$ cat config.mk
export PLATFORM = ihp-sg13g2
export DESIGN_NAME = rf_wb_arbiter
export DESIGN_NICKNAME = d
export VERILOG_FILES = /design/src/rtl/rf_wb_arbiter.sv
export SDC_FILE = /design/constraint.sdc
export NUM_CORES = 1
export LEC_CHECK = 0
export ABC_CLOCK_PERIOD_IN_PS = 1340
export BUFFER_PORTS_ARGS = -buffer_cell sg13g2_buf_2
export CORE_MARGIN = 24
export CORE_UTILIZATION = 57
export DETAILED_ROUTE_END_ITERATION = 8
export GPL_TIMING_DRIVEN = 0
export PLACE_DENSITY = 0.89
export SLEW_MARGIN = 5
export SYNTH_ARGS = -nofsm -noshare
export SYNTH_HDL_FRONTEND = slang
export SYNTH_SLANG_ARGS = --single-unit
export TNS_END_PERCENT = 10
$ cat constraint.sdc
create_clock -name clk -period 1.34 [get_ports clk]
set_input_delay 0.067 -clock clk [delete_from_list [all_inputs] [get_ports clk]]
set_output_delay 0.067 -clock clk [all_outputs]
set_load 0.02 [all_outputs]
$ cat src/rtl/rf_wb_arbiter.sv
// rf_wb_arbiter: sole writer of the register file write port.
// Merges the in-order pipeline writeback (always accepted, highest priority)
// with buffered multi-cycle unit results, and keeps a busy scoreboard and a
// starvation-driven stall request for the hazard unit.
module rf_wb_arbiter #(
    parameter int unsigned FIFO_DEPTH   = 4,
    parameter int unsigned STARVE_LIMIT = 3
) (
    input  logic                                 clk,
    input  logic                                 rst,
    input  logic                                 wb_valid,
    input  logic [4:0]                           wb_addr,
    input  logic [31:0]                          wb_data,
    input  logic                                 mc_valid,
    output logic                                 mc_ready,
    input  logic [4:0]                           mc_addr,
    input  logic [31:0]                          mc_data,
    input  logic                                 mc_issue,
    input  logic [4:0]                           mc_issue_addr,
    output logic [4:0]                           RdAddr,
    output logic [31:0]                          RdData,
    output logic                                 RegWrite,
    output logic [31:0]                          busy,
    output logic                                 stall_req,
    output logic [$clog2(FIFO_DEPTH):0]          fifo_count
);

    localparam int unsigned PTR_W = $clog2(FIFO_DEPTH);
    localparam int unsigned CNT_W = PTR_W + 1;
    localparam int unsigned STV_W = $clog2(STARVE_LIMIT + 1);

    // FIFO storage and bookkeeping
    logic [4:0]        r_fifo_addr [FIFO_DEPTH];
    logic [31:0]       r_fifo_data [FIFO_DEPTH];
    logic [PTR_W-1:0]  r_wr_ptr;
    logic [PTR_W-1:0]  r_rd_ptr;
    logic [CNT_W-1:0]  r_count;

    // Write port, scoreboard and starvation state
    logic [4:0]        r_rd_addr;
    logic [31:0]       r_rd_data;
    logic              r_reg_write;
    logic [31:0]       r_busy;
    logic [STV_W-1:0]  r_starve;
    logic              r_stall;

    // Combinational decisions
    logic              w_ready;
    logic              w_push;
    logic              w_wb_win;
    logic              w_fifo_empty;
    logic              w_pop;
    logic [4:0]        w_head_addr;
    logic [31:0]       w_head_data;
    logic [CNT_W-1:0]  w_count_nxt;
    logic [31:0]       w_busy_nxt;
    logic [STV_W-1:0]  w_starve_nxt;

    assign w_fifo_empty = (r_count == '0);
    assign w_head_addr  = r_fifo_addr[r_rd_ptr];
    assign w_head_data  = r_fifo_data[r_rd_ptr];

    // Handshake and arbitration: wb to a real register always wins the port
    always_comb begin
        w_ready  = !rst && (r_count < CNT_W'(FIFO_DEPTH));
        w_push   = mc_valid && w_ready;
        w_wb_win = wb_valid && (wb_addr != 5'd0);
        w_pop    = !w_wb_win && !w_fifo_empty;
    end

    // Occupancy update; simultaneous push and pop leaves it unchanged
    always_comb begin
        w_count_nxt = r_count;
        if (w_push && !w_pop) begin
            w_count_nxt = r_count + CNT_W'(1);
        end else if (!w_push && w_pop) begin
            w_count_nxt = r_count - CNT_W'(1);
        end
    end

    // Scoreboard update: clear on issue of the head, set on dispatch (set wins)
    always_comb begin
        w_busy_nxt = r_busy;
        if (w_pop) begin
            w_busy_nxt[w_head_addr] = 1'b0;
        end
        if (mc_issue && (mc_issue_addr != 5'd0)) begin
            w_busy_nxt[mc_issue_addr] = 1'b1;
        end
        w_busy_nxt[0] = 1'b0;
    end

    // Starvation counter: counts cycles the queued head loses to wb, saturating
    always_comb begin
        w_starve_nxt = '0;
        if (!w_fifo_empty && w_wb_win) begin
            if (r_starve == STV_W'(STARVE_LIMIT)) begin
                w_starve_nxt = r_starve;
            end else begin
                w_starve_nxt = r_starve + STV_W'(1);
            end
        end
    end

    // FIFO payload storage; contents are don't-care while the slot is empty
    always_ff @(posedge clk) begin
        if (w_push) begin
            r_fifo_addr[r_wr_ptr] <= mc_addr;
            r_fifo_data[r_wr_ptr] <= mc_data;
        end
    end

    // FIFO pointers and count
    always_ff @(posedge clk) begin
        if (rst) begin
            r_wr_ptr <= '0;
            r_rd_ptr <= '0;
            r_count  <= '0;
        end else begin
            if (w_push) begin
                r_wr_ptr <= r_wr_ptr + PTR_W'(1);
            end
            if (w_pop) begin
                r_rd_ptr <= r_rd_ptr + PTR_W'(1);
            end
            r_count <= w_count_nxt;
        end
    end

    // Registered RF write port; address/data hold when nothing is issued
    always_ff @(posedge clk) begin
        if (rst) begin
            r_reg_write <= 1'b0;
            r_rd_addr   <= 5'd0;
            r_rd_data   <= 32'd0;
        end else if (w_wb_win) begin
            r_reg_write <= 1'b1;
            r_rd_addr   <= wb_addr;
            r_rd_data   <= wb_data;
        end else if (w_pop) begin
            r_reg_write <= (w_head_addr != 5'd0);
            r_rd_addr   <= w_head_addr;
            r_rd_data   <= w_head_data;
        end else begin
            r_reg_write <= 1'b0;
        end
    end

    // Scoreboard, starvation counter and stall request
    always_ff @(posedge clk) begin
        if (rst) begin
            r_busy   <= '0;
            r_starve <= '0;
            r_stall  <= 1'b0;
        end else begin
            r_busy   <= w_busy_nxt;
            r_starve <= w_starve_nxt;
            r_stall  <= (r_starve == STV_W'(STARVE_LIMIT));
        end
    end

    assign mc_ready   = w_ready;
    assign RdAddr     = r_rd_addr;
    assign RdData     = r_rd_data;
    assign RegWrite   = r_reg_write;
    assign busy       = r_busy;
    assign stall_req  = r_stall;
    assign fifo_count = r_count;

endmodule

* Word level (Yosys, flattened, before mapping)
Memory sizes are Yosys's and may differ from the RTL's. A register that Yosys moved wholly into a read port is not among the register bits.
Cells that the tools add are included.
** Word-level totals
- Memories kept :: 2
- Register bits :: 80
- Output and inout port bits :: 75
- Bits in writable memories :: 148
** Memory list
- r_fifo_data :: depth 4, bits a word 32, read ports 1, clocked after Yosys merged registers in 1, wr ports 1, RTL line 34 : logic [31:0] r_fifo_data [FIFO_DEPTH];
- r_fifo_addr :: depth 4, bits a word 5, read ports 1, clocked after Yosys merged registers in 1, wr ports 1, RTL line 33 : logic [4:0] r_fifo_addr [FIFO_DEPTH];
** Cells by class
- Reduce and logical (&&, ||, !) cells :: 22
- Add/subtract/negate cells :: 5
- Bitwise logic cells :: 4
- $lt $le $gt $ge :: 5
- Multiplexer cells :: 20
- Eq/ne operators :: 1
** Operators by type and width (count)
- $mux 32 :: 4
- $and 32x32->32 :: 1
- $not 32->32 :: 1
- $or 32x32->32 :: 1
- $reduce_bool 5->1 :: 3
- $lt 5x6->1 const B :: 2
- $demux 1 s5 :: 2
- $ge 5x1->1 const B :: 2
- $logic_and 1x1->1 :: 10
- $mux 5 :: 2
- $mux 2 :: 4
- $add 2x1->2 const B :: 3
- $mux 1 :: 6
- $mux 3 :: 2
- $logic_not 1->1 :: 5
- $reduce_bool 2->1 :: 2
- $add 3x1->3 const B :: 1
- $logic_not 3->1 :: 1
- $lt 3x3->1 const B :: 1
- $sub 3x1->3 const B :: 1
- $eq 2x2->1 const B :: 1
- $reduce_or 2->1 :: 1
- $not 1->1 :: 1

* Logic depth before layout (Yosys ltp)
Gate-level depths: netlist of run 1.
- Depth after elaboration :: 9
- Depth in mapped cells :: 9
- Depth with buffers taken out :: 5

* Worst setup path before layout of run 1
No wires, ideal clock.
- Path type :: reg2reg
- From :: reg r_count[0] (netlist: fifo_count[0])
- To :: reg r_count[1] (netlist: fifo_count[1])
- Data required time :: 1.218 ns
- Data arrival time :: 1.025 ns
- Setup time :: 0.122 ns
- Path slack :: 0.193 ns
- Stages on the path, launching flop included :: 9
- Path buffers :: 3
- Cells stage by stage :: dfrbpq_1 buf_8 or3_1 buf_2 and2_1 buf_4 nand2_2 mux2_1 mux2_1
** On the way
- Word-level cells in the longest chain between the ends :: 6
** Ends and longest elaborated chain
- from (decl) :: RTL line 37 : logic [CNT_W-1:0] r_count;
- from (signal assigned) :: RTL line 126 : r_count <= w_count_nxt;
- $lt 3x3->1 or $logic_not 3->1 (tied branches) :: RTL line 65, 59
- $logic_and 1x1->1 or $logic_not 1->1 (tied branches) :: RTL line 65, 68
- $logic_and 1x1->1 (on tied branches) :: RTL line 66, 68
- $logic_not 1->1 (on tied branches) :: RTL line 76, 74
- $logic_and 1x1->1 (on tied branches) :: RTL line 76, 74
- $reduce_bool 2->1 (no line) or $mux 3 (tied branches)
Parallel ways exist; a longest one is shown, timed or not. The select of a mux whose other input is x is not followed.
A chain may end at the register's enable or synchronous reset.

==> out/results.ini, run 1 <==
[drt]
routed_via_density=5.957
wl_mm=44.77
wl_per_cell_um=32.61
firstDrtPassIters=5
drtAntennaViolNets=0
drc=0
drtIter0Drc=616
dr_total_vias=8179

[finish]
fillers=1081
finalNetCount=1455
seqCellArea_um2=11220
diodes=0
final_util_pct=80.36
multiInputGateArea_um2=7051
final_cells=1373
drive_gt1_share_pct=21.63
areaGrowthSynthToFinish_pct=36.59
final_cell_area_um2=26110

[place]
numPortBuffers=156
dpl.cell_count=1239
globalplace.congestion=0.5430
place_area_um2=22550
hpwl_mm=31.41

[run_status]
outcome=finished, violations left
violations=setup timing

[yosys]
ys_ff_latch=229
synthCells=805
ys_top_cells_by_count=dfrbpq_1 (229), mux2_1 (152), a21oi_1 (105)
yosysTopAreaCell=dfrbpq_1
yosysWarnings=1
synthTopCellsByArea=dfrbpq_1 (59%), mux2_1 (14%), mux4_1 (7.4%)
synth.distinct_cells=36
synthFlopType=dfrbpq_1
yosys.area.top_type_share_pct=58.69
yosysMostFrequentCell=dfrbpq_1
yosysSeqAreaShare_pct=58.69
avgSynthCellArea_um2=23.74
netlist_area_um2=19110

[sta]
min_period_ps=1354
clock_skew_ps=7.891
slew_headroom_pct=86.37
rsz0062_at_grt=true
setup_viol=5
setup_ws_ps=-14.13
fin_tns_setup_ps=-35.33
slew_viol_final=0
timing.fmax_mhz=738.5
drv_fanout=0
finalHoldViolCount=0
tightestPinTransition_ps=341.8
finalCritPeriodShare_pct=101.1

[pwr]
power.total_mw=21.53
power_density_nw_per_um2=824.7
peakVddDrop_uv=8333
power_leakage_nw=652.9

[min_path]
hold_depth=3
hold_path.class=in2reg

[setup_path]
critPathKind=reg2reg
crit_arrival_ps=1520
cp-end-kind=register
startpoint_type=register
reg2reg_depth=8
cp_max_fo=8
cp.required_ps=1510

[floorplanning]
die_h_um=231.1
ios=159
num_rows=47
fp.dieW_um=231.1
start_util_pct=58.83
die_area_um2=53420
nWellTaps=0
coreArea_um2=32490

[clock_tree]
htree_levels=3
clockBufferDepth=3
path_clk_slew_ps=20
clock_sinks=229
insertion_delay_ps=300
clockRootBuffer=buf_8
cts_tree=built
cts_made_buffers=38

[global_route]
overflow=0
antenna_found_initial=0
grtUsageTotal_pct=10.44
first_global_vias=8242
grt_pass1_wl_mm=63.93
grt_max_degree=9

[job]
cap_viol_max_count=0

-- flip-flops by register name, indices dropped and copies added, names as in the netlist, named ones only --
register,count
r_fifo_data,128
RdData,32
busy,31
r_fifo_addr,20
RdAddr,5
fifo_count,3
r_rd_ptr,2
r_starve,2
r_wr_ptr,2
RegWrite,1
stall_req,1
-- routing by layer --
metal   vias to the layer above  global-route usage (%)  wire length, µm
Metal1                     4037                       -                -
Metal2                     3840                   27.47            24650
Metal3                      300                   15.32            17800
Metal4                        2                  0.3143             2293
Metal5                        -                       0               23
-- area by class of cell --
class	instances	share of cell area (%)
flip-flops and latches	229	42.98
multi-input cells	505	27.00
repair buffers	298	13.82
clock buffers	42	6.463
tie cells	230	6.393
plain buffers	63	3.197
inverters	6	0.1390
-- stage by stage --
stage | setup WS, ps | hold slack (ps)
floorplan | 193.4 | 195.4
global placement | 116.2 | 274.9
detailed placement | -493.3 | 276.3
CTS | -3.674 | -20.66
global route | -64.67 | 16.78
finish | -14.13 | 50.13
-- placed cells by master, fill, tap and decap left out, types with 39 or more instances in the layout --
master / count
mux2_1: 152
buf_2: 176
buf_16: 39
tiehi: 229
nand2_1: 69
dlygate4sd3_1: 73
o21ai_1: 71
buf_1: 57
dfrbpq_1: 227
a21oi_1: 102
-- worst max-delay path: stages, from the launching register on --
cell and delay (ps):
dfrbpq_1 170, buf_4 100, buf_4 150, mux4_1 220, inv_2 70, nand4_1 180
buf_4 160, o21ai_1 110, a21oi_1 80
-- path summary, 6_finish.rpt --
| path | from | end | slack [ps] |
|---|---|---|---|
| worst max-delay path | register | busy[21] | -10 |
| worst min-delay path | wb_data[31] | RdData[31] | 50 |
| worst max register to register | register | busy[21] | -10 |
| worst min register to register | busy[29] | busy[29] | 300 |
-- power by group --
group | total (mW) | switching, mW | internal, mW
registers | 11.8 | 0.576 | 11.2
logic | 3.63 | 1.61 | 2.02
clock network | 6.08 | 2.07 | 4.01
total | 21.5 | 4.26 | 17.3
-- kinds of logic (layout without fill, tap and decap cells) --
logic type             Yosys count  after routing  share of synthesized area, %
AO/OA/AOI/OAI                  179            179                         8.533
flip-flops                     229            229                         58.69
multiplexers                   189            189                         21.80
AND/OR/NAND/NOR                132            132                         6.066
XOR/XNOR                         5              5                        0.3797
other                            2            230                       0.07594
buffers and inverters           69            409                         4.452
-- repair_timing --
| action | CTS | global route |
|---|---|---|
| endpoints found under the hold margin | 179 | 5 |
| setup buffers | 5 | 14 |
| setup endpoints to repair | 189 | 146 |
| gates resized for setup | 60 | 37 |
| hold buffers | 71 | 2 |
| pin swaps | 1 | 20 |
Note: power is estimated with default switching activity, not from simulation.
==> run 2: changes to the inputs <==
ABC_CLOCK_PERIOD_IN_PS = 1700   (was 1340)
CORE_UTILIZATION = 61   (was 57)
PLACE_DENSITY = 0.94   (was 0.89)
clock period = 1.7 ns   (was 1.34 ns; I/O delays follow)
==> run 2 against run 1 <==
  * The run now ends clean
  * Maximum frequency shrank 16%
  * Setup slack better by 94 ps
  * Final area decreased by 3.3%
  * Sequential power down 21%
  * Routed wire length is 1.9% lower
  * Clock-buffer cell count did not move
  * Total power decreased by 22%
  * Critical path type unchanged
  * Highest routed layer unchanged
==> out/results.ini, run 2 (synthesis gave the netlist of run 1 again) <==
[min_path]
hold_path.class=in2reg
hold_depth=3  ; unchanged
hp-start=wb_data[20]
worstHoldEndpoint=RdData[20]

[sta]
finalHoldViolCount=0  ; unchanged
setup_viol=0  ; -5
slew_viol_final=0  ; unchanged
drv_fanout=0  ; unchanged
tightestPinTransition_ps=371.0  ; +29.25 ps
finalCritPeriodShare_pct=95.30  ; -5.8 points
slew_headroom_pct=85.20  ; -1.2 points
timing.fmax_mhz=617.2  ; -16%
fin_tns_setup_ps=0  ; +35.33 ps
rsz0062_at_grt=false
min_period_ps=1620  ; +266.0 ps
clock_skew_ps=11.10  ; +3.210 ps

[global_route]
overflow=0  ; unchanged
grtUsageTotal_pct=11.31  ; +0.87 points
first_global_vias=8354  ; +1.4%
grt_max_degree=9  ; unchanged
antenna_found_initial=0  ; unchanged
grt_pass1_wl_mm=65.53  ; +2.5%

[setup_path]
cp.required_ps=1870  ; +360 ps
cp-end-kind=register
r2r-end=r_fifo_data[1][21]
cp_max_fo=8  ; unchanged
startpoint_type=register
critPathLaunch=fifo_count[2]
critPathKind=reg2reg
regToRegSetupSlack_ps=80  ; +90 ps
reg2reg_depth=8  ; unchanged
crit_arrival_ps=1790  ; +270 ps
r2r_start=fifo_count[2]

[finish]
final_cells=1341  ; -2.3%
drive_gt1_share_pct=19.84  ; -1.8 points
areaGrowthSynthToFinish_pct=32.08
largest-register=r_fifo_data
finalNetCount=1423  ; -2.2%
final_util_pct=82.20  ; +1.8 points
largest_register_ff_count=128  ; unchanged
diodes=0  ; unchanged
fillers=1008  ; -6.8%
final_cell_area_um2=25250  ; -3.3%
final_cell_mix=dfrbpq_1 (229), tiehi (229), buf_2 (180)

[floorplanning]
die_h_um=225.0  ; -2.6%
ios=159  ; unchanged
num_rows=46  ; -2.1%
fp.dieW_um=225.0  ; -2.6%
nWellTaps=0  ; unchanged
coreArea_um2=30710  ; -5.5%
die_area_um2=50630  ; -5.2%
start_util_pct=62.23  ; +3.4 points

[clock_tree]
clockRootBuffer=buf_8
cts_made_buffers=38  ; unchanged
clock_sinks=229  ; unchanged
cts_tree=built
path_clk_slew_ps=20  ; about the same
htree_levels=3  ; unchanged
insertion_delay_ps=300  ; about the same
clockBufferDepth=3  ; unchanged

[drt]
routed_via_density=5.929  ; -0.47%
wl_mm=43.90  ; -1.9%
firstDrtPassIters=5  ; unchanged
metal4WireLength_mm=1.972  ; -14%
drtAntennaViolNets=0  ; unchanged
dr_total_vias=7951  ; -2.8%
wl_per_cell_um=32.73  ; +0.39%
drc=0  ; unchanged
wl_metal2_mm=23.70  ; -3.9%
wl_metal3_mm=18.21  ; +2.3%
drtIter0Drc=507  ; -18%
top_layer=Metal5

[place]
dpl.cell_count=1239  ; unchanged
globalplace.congestion=0.5423  ; -0.13%
hpwl_mm=31.88  ; +1.5%
place_area_um2=22550  ; unchanged
numPortBuffers=156  ; unchanged

[job]
cap_viol_max_count=0  ; unchanged

[run_status]
outcome=completed

[pwr]
peakVddDrop_uv=6496  ; -22%
power_density_nw_per_um2=662.4  ; -20%
power_leakage_nw=569.2  ; -13%

## run 2: changes by cell type in the layout (fill, tap and decap cells not counted), sizes merged
cell         delta
buf            -19
dlygate4sd3    -13
## run 2: worst max path at each step
stage	endpoint	slack, ps	cells past startpoint
after floorplan	fifo_count[1]	550	8
after global placement	RdData[19]	450	7
after detailed placement	RdData[28]	-150	7
after CTS	busy[2]	3	8
after global routing	RdData[1]	3	8
final	r_fifo_data[1][21]	80	8
## run 2: layout make-up
| cell class | count | area, µm² | area share [%] |
|---|---|---|---|
| inverter | 6 | 36.29 | 0.1437 |
| buffer | 63 | 814.7 | 3.227 |
| sequential | 229 | 11220 | 44.43 |
| timing repair buffer | 266 | 2791 | 11.05 |
| clock buffer | 42 | 1687 | 6.683 |
| tie | 230 | 1669 | 6.612 |
| multi-input combinational | 505 | 7031 | 27.85 |
## run 2: critical path, cell delays in order (launching register included)
cell and delay [ps]:
dfrbpq_1 190, buf_8 90, nand2b_2 180, nor4_2 120
buf_4 130, buf_2 180, buf_8 130, buf_1 240
mux2_1 230
## run 2: per-layer routing
| layer | GRT usage [%] | up-vias |
|---|---|---|
| Metal4 | 0.4902 | 2 |
| Metal3 | 16.73 | 250 |
| Metal5 | 0 | - |
| Metal2 | 29.45 | 3730 |
| Metal1 | - | 3969 |
## run 2: where the power goes
part	total (mW)	internal [mW]	switching, mW
clock	4.80	3.16	1.64
sequential	9.32	8.86	0.455
combinational	2.61	1.40	1.21
total	16.7	13.4	3.30
## run 2: repair_timing
action / in CTS / in global routing
hold endpoints to repair: 104 / 6
setup buffers: 0 / 0
endpoints found under the setup margin: 120 / 96
cloned: 0 / 0
resized for setup: 7 / 11
hold buffers: 56 / 4
## run 2: metrics by stage
step / total power [mW] / hold WS [ps] / worst slack (ps)
after global placement: 11.57 / 291.4 / 451.4
after CTS: 16.66 / 0.1548 / 2.957
after detailed placement: 11.78 / 296.8 / -147.3
after global routing: 17.18 / 1.706 / 2.661
after floorplan: 10.94 / 213.4 / 553.4
final: 16.72 / 17.44 / 79.88
==> run 3: changes to the inputs <==
BUFFER_PORTS_ARGS = -buffer_cell sg13g2_buf_1   (was -buffer_cell sg13g2_buf_2)
CORE_MARGIN = not set   (was 24)
==> run 3 against run 2 <==
  * Final cell count decreased by 3.4%
  * Clock-buffer cell count unchanged
  * Die area decreased by 11%
  * Total power decreased by 1.4%
  * Combinational power decreased by 6%
  * Via count decreased by 4.6%
  * Highest routed layer unchanged
==> out/results.ini, run 3 (synthesis gave the netlist of run 1 again) <==
[global_route]
grt_max_degree=9  ; unchanged
overflow=0  ; unchanged
first_global_vias=7972  ; -4.6%
grt_pass1_wl_mm=60.20  ; -8.1%
antenna_found_initial=0  ; unchanged
grtUsageTotal_pct=11.80  ; +0.50 points

[clock_tree]
clock_sinks=229  ; unchanged
path_clk_slew_ps=20  ; about the same
cts_tree=built
clockBufferDepth=3  ; unchanged
htree_levels=3  ; unchanged
cts_made_buffers=38  ; unchanged
insertion_delay_ps=290  ; about the same
clockRootBuffer=buf_8

[setup_path]
cp-end-kind=register
cp_max_fo=8  ; unchanged
crit_arrival_ps=1770  ; -20 ps
cpMostUsedCell=buf_8
critPathKind=reg2reg
crit_chain=buf_8 > nand2b_2 > nor4_2 > buf_4 > buf_2 > buf_8 > buf_1 > mux2_1
cp.required_ps=1860  ; about the same
cp_slowest_cell=buf_1
max_stage_delay_ps=260  ; +20 ps
startpoint_type=register
reg2reg_depth=8  ; unchanged

[sta]
slew_viol_final=0  ; unchanged
finalCritPeriodShare_pct=94.72  ; -0.58 points
finalHoldViolCount=0  ; unchanged
hold_slack_ps=18.93  ; +1.496 ps
tightestPinTransition_ps=364.7  ; -6.340 ps
slew_headroom_pct=85.46  ; +0.25 points
min_period_ps=1610  ; -9.810 ps
rsz0062_at_grt=false
setup_viol=0  ; unchanged
drv_fanout=0  ; unchanged
clock_skew_ps=7.343  ; -3.757 ps
setup_ws_ps=89.69  ; +9.810 ps
fin_tns_setup_ps=0  ; unchanged
timing.fmax_mhz=621.0  ; +0.61%

[drt]
drtAntennaViolNets=0  ; unchanged
drc=0  ; unchanged
dr_total_vias=7585  ; -4.6%
firstDrtPassIters=5  ; unchanged
wl_per_cell_um=30.76  ; -6.0%
drtIter0Drc=339  ; -33%
routed_via_density=5.853  ; -1.3%
wl_mm=39.86  ; -9.2%

[floorplanning]
coreArea_um2=30710  ; unchanged
ios=159  ; unchanged
start_util_pct=62.23  ; unchanged
die_area_um2=44950  ; -11%
num_rows=46  ; unchanged
fp.dieW_um=212.0  ; -5.8%
nWellTaps=0  ; unchanged
die_h_um=212.0  ; -5.8%

[pwr]
power_density_nw_per_um2=680.5  ; +2.7%
power_leakage_nw=608.5  ; +6.9%
peakVddDrop_uv=14270  ; +120%

[place]
numPortBuffers=156  ; unchanged
hpwl_mm=30.02  ; -5.8%
dp_slack_ps=-129.5  ; +17.76 ps
globalplace.congestion=0.5036  ; -7.1%

[finish]
drive_gt1_share_pct=8.565  ; -11 points
largest_register_ff_count=128  ; unchanged
final_cell_mix=dfrbpq_1 (229), tiehi (229), buf_1 (218)
largest-register=r_fifo_data
areaGrowthSynthToFinish_pct=26.77
diodes=0  ; unchanged
finalNetCount=1378  ; -3.2%
final_util_pct=78.89  ; -3.3 points

[job]
cap_viol_max_count=0  ; unchanged

[run_status]
outcome=completed

[min_path]
hold_depth=3  ; unchanged
hold_path.class=in2reg

==> run 3: stage by stage <==
step | area [µm²] | total power [mW] | cells
3_5_place_dp | 22260 | 11.72 | 1239
4_1_cts | 24160 | 16.48 | 1293
6_report | 24230 | 16.49 | 1296
3_3_place_gp | 21900 | 11.51 | 1189
5_1_grt | 24230 | 16.98 | 1296
2_1_floorplan | 20770 | 10.94 | 1033
==> run 3: critical path: cells and delay by family (launching register included) <==
kind	cells	cell delay, ps
buffers and inverters	5	800
and+or+nand+nor	2	270
muxes	1	230
DFF	1	180
==> run 3: final cells by class <==
class / instances / area, µm²
fillers: 1073 / 6483
tie cells: 230 / 1669
multi-input cells: 505 / 7031
plain buffers: 63 / 814.7
clock buffers: 42 / 1687
inverters: 6 / 36.29
repair buffers: 221 / 1774
flip-flops and latches: 229 / 11220
==> run 3: worst paths after layout <==
path / from / endpoint / slack, ps
max reg2reg: fifo_count[2] / r_fifo_data[2][18] / 90
min: wb_data[9] / RdData[9] / 20
max: fifo_count[2] / r_fifo_data[2][18] / 90
min reg2reg: r_starve[0] / stall_req / 300
==> run 3: repair_timing <==
| action | 4_1_cts | 5_1_grt |
|---|---|---|
| setup buffers | 0 | 0 |
| gates resized for setup | 9 | 10 |
| pin swaps | 0 | 0 |
| gates cloned | 0 | 0 |
| setup endpoints to repair | 117 | 58 |
| endpoints found under the hold margin | 12 | 3 |
| hold buffers | 12 | 3 |
==> run 3: power by group <==
part / internal (mW) / total (mW) / switching, mW
sequential: 8.86 / 9.30 / 0.436
combinational: 1.30 / 2.46 / 1.16
clock: 3.16 / 4.73 / 1.57
==> run 3: metal layers <==
layer | global-route usage [%] | vias to the layer above | wire [µm]
Metal2 | 29.36 | 3502 | 20770
Metal1 | - | 3876 | -
Metal5 | 0 | - | 1
Metal3 | 18.51 | 205 | 17580
Metal4 | 0.5312 | 2 | 1514
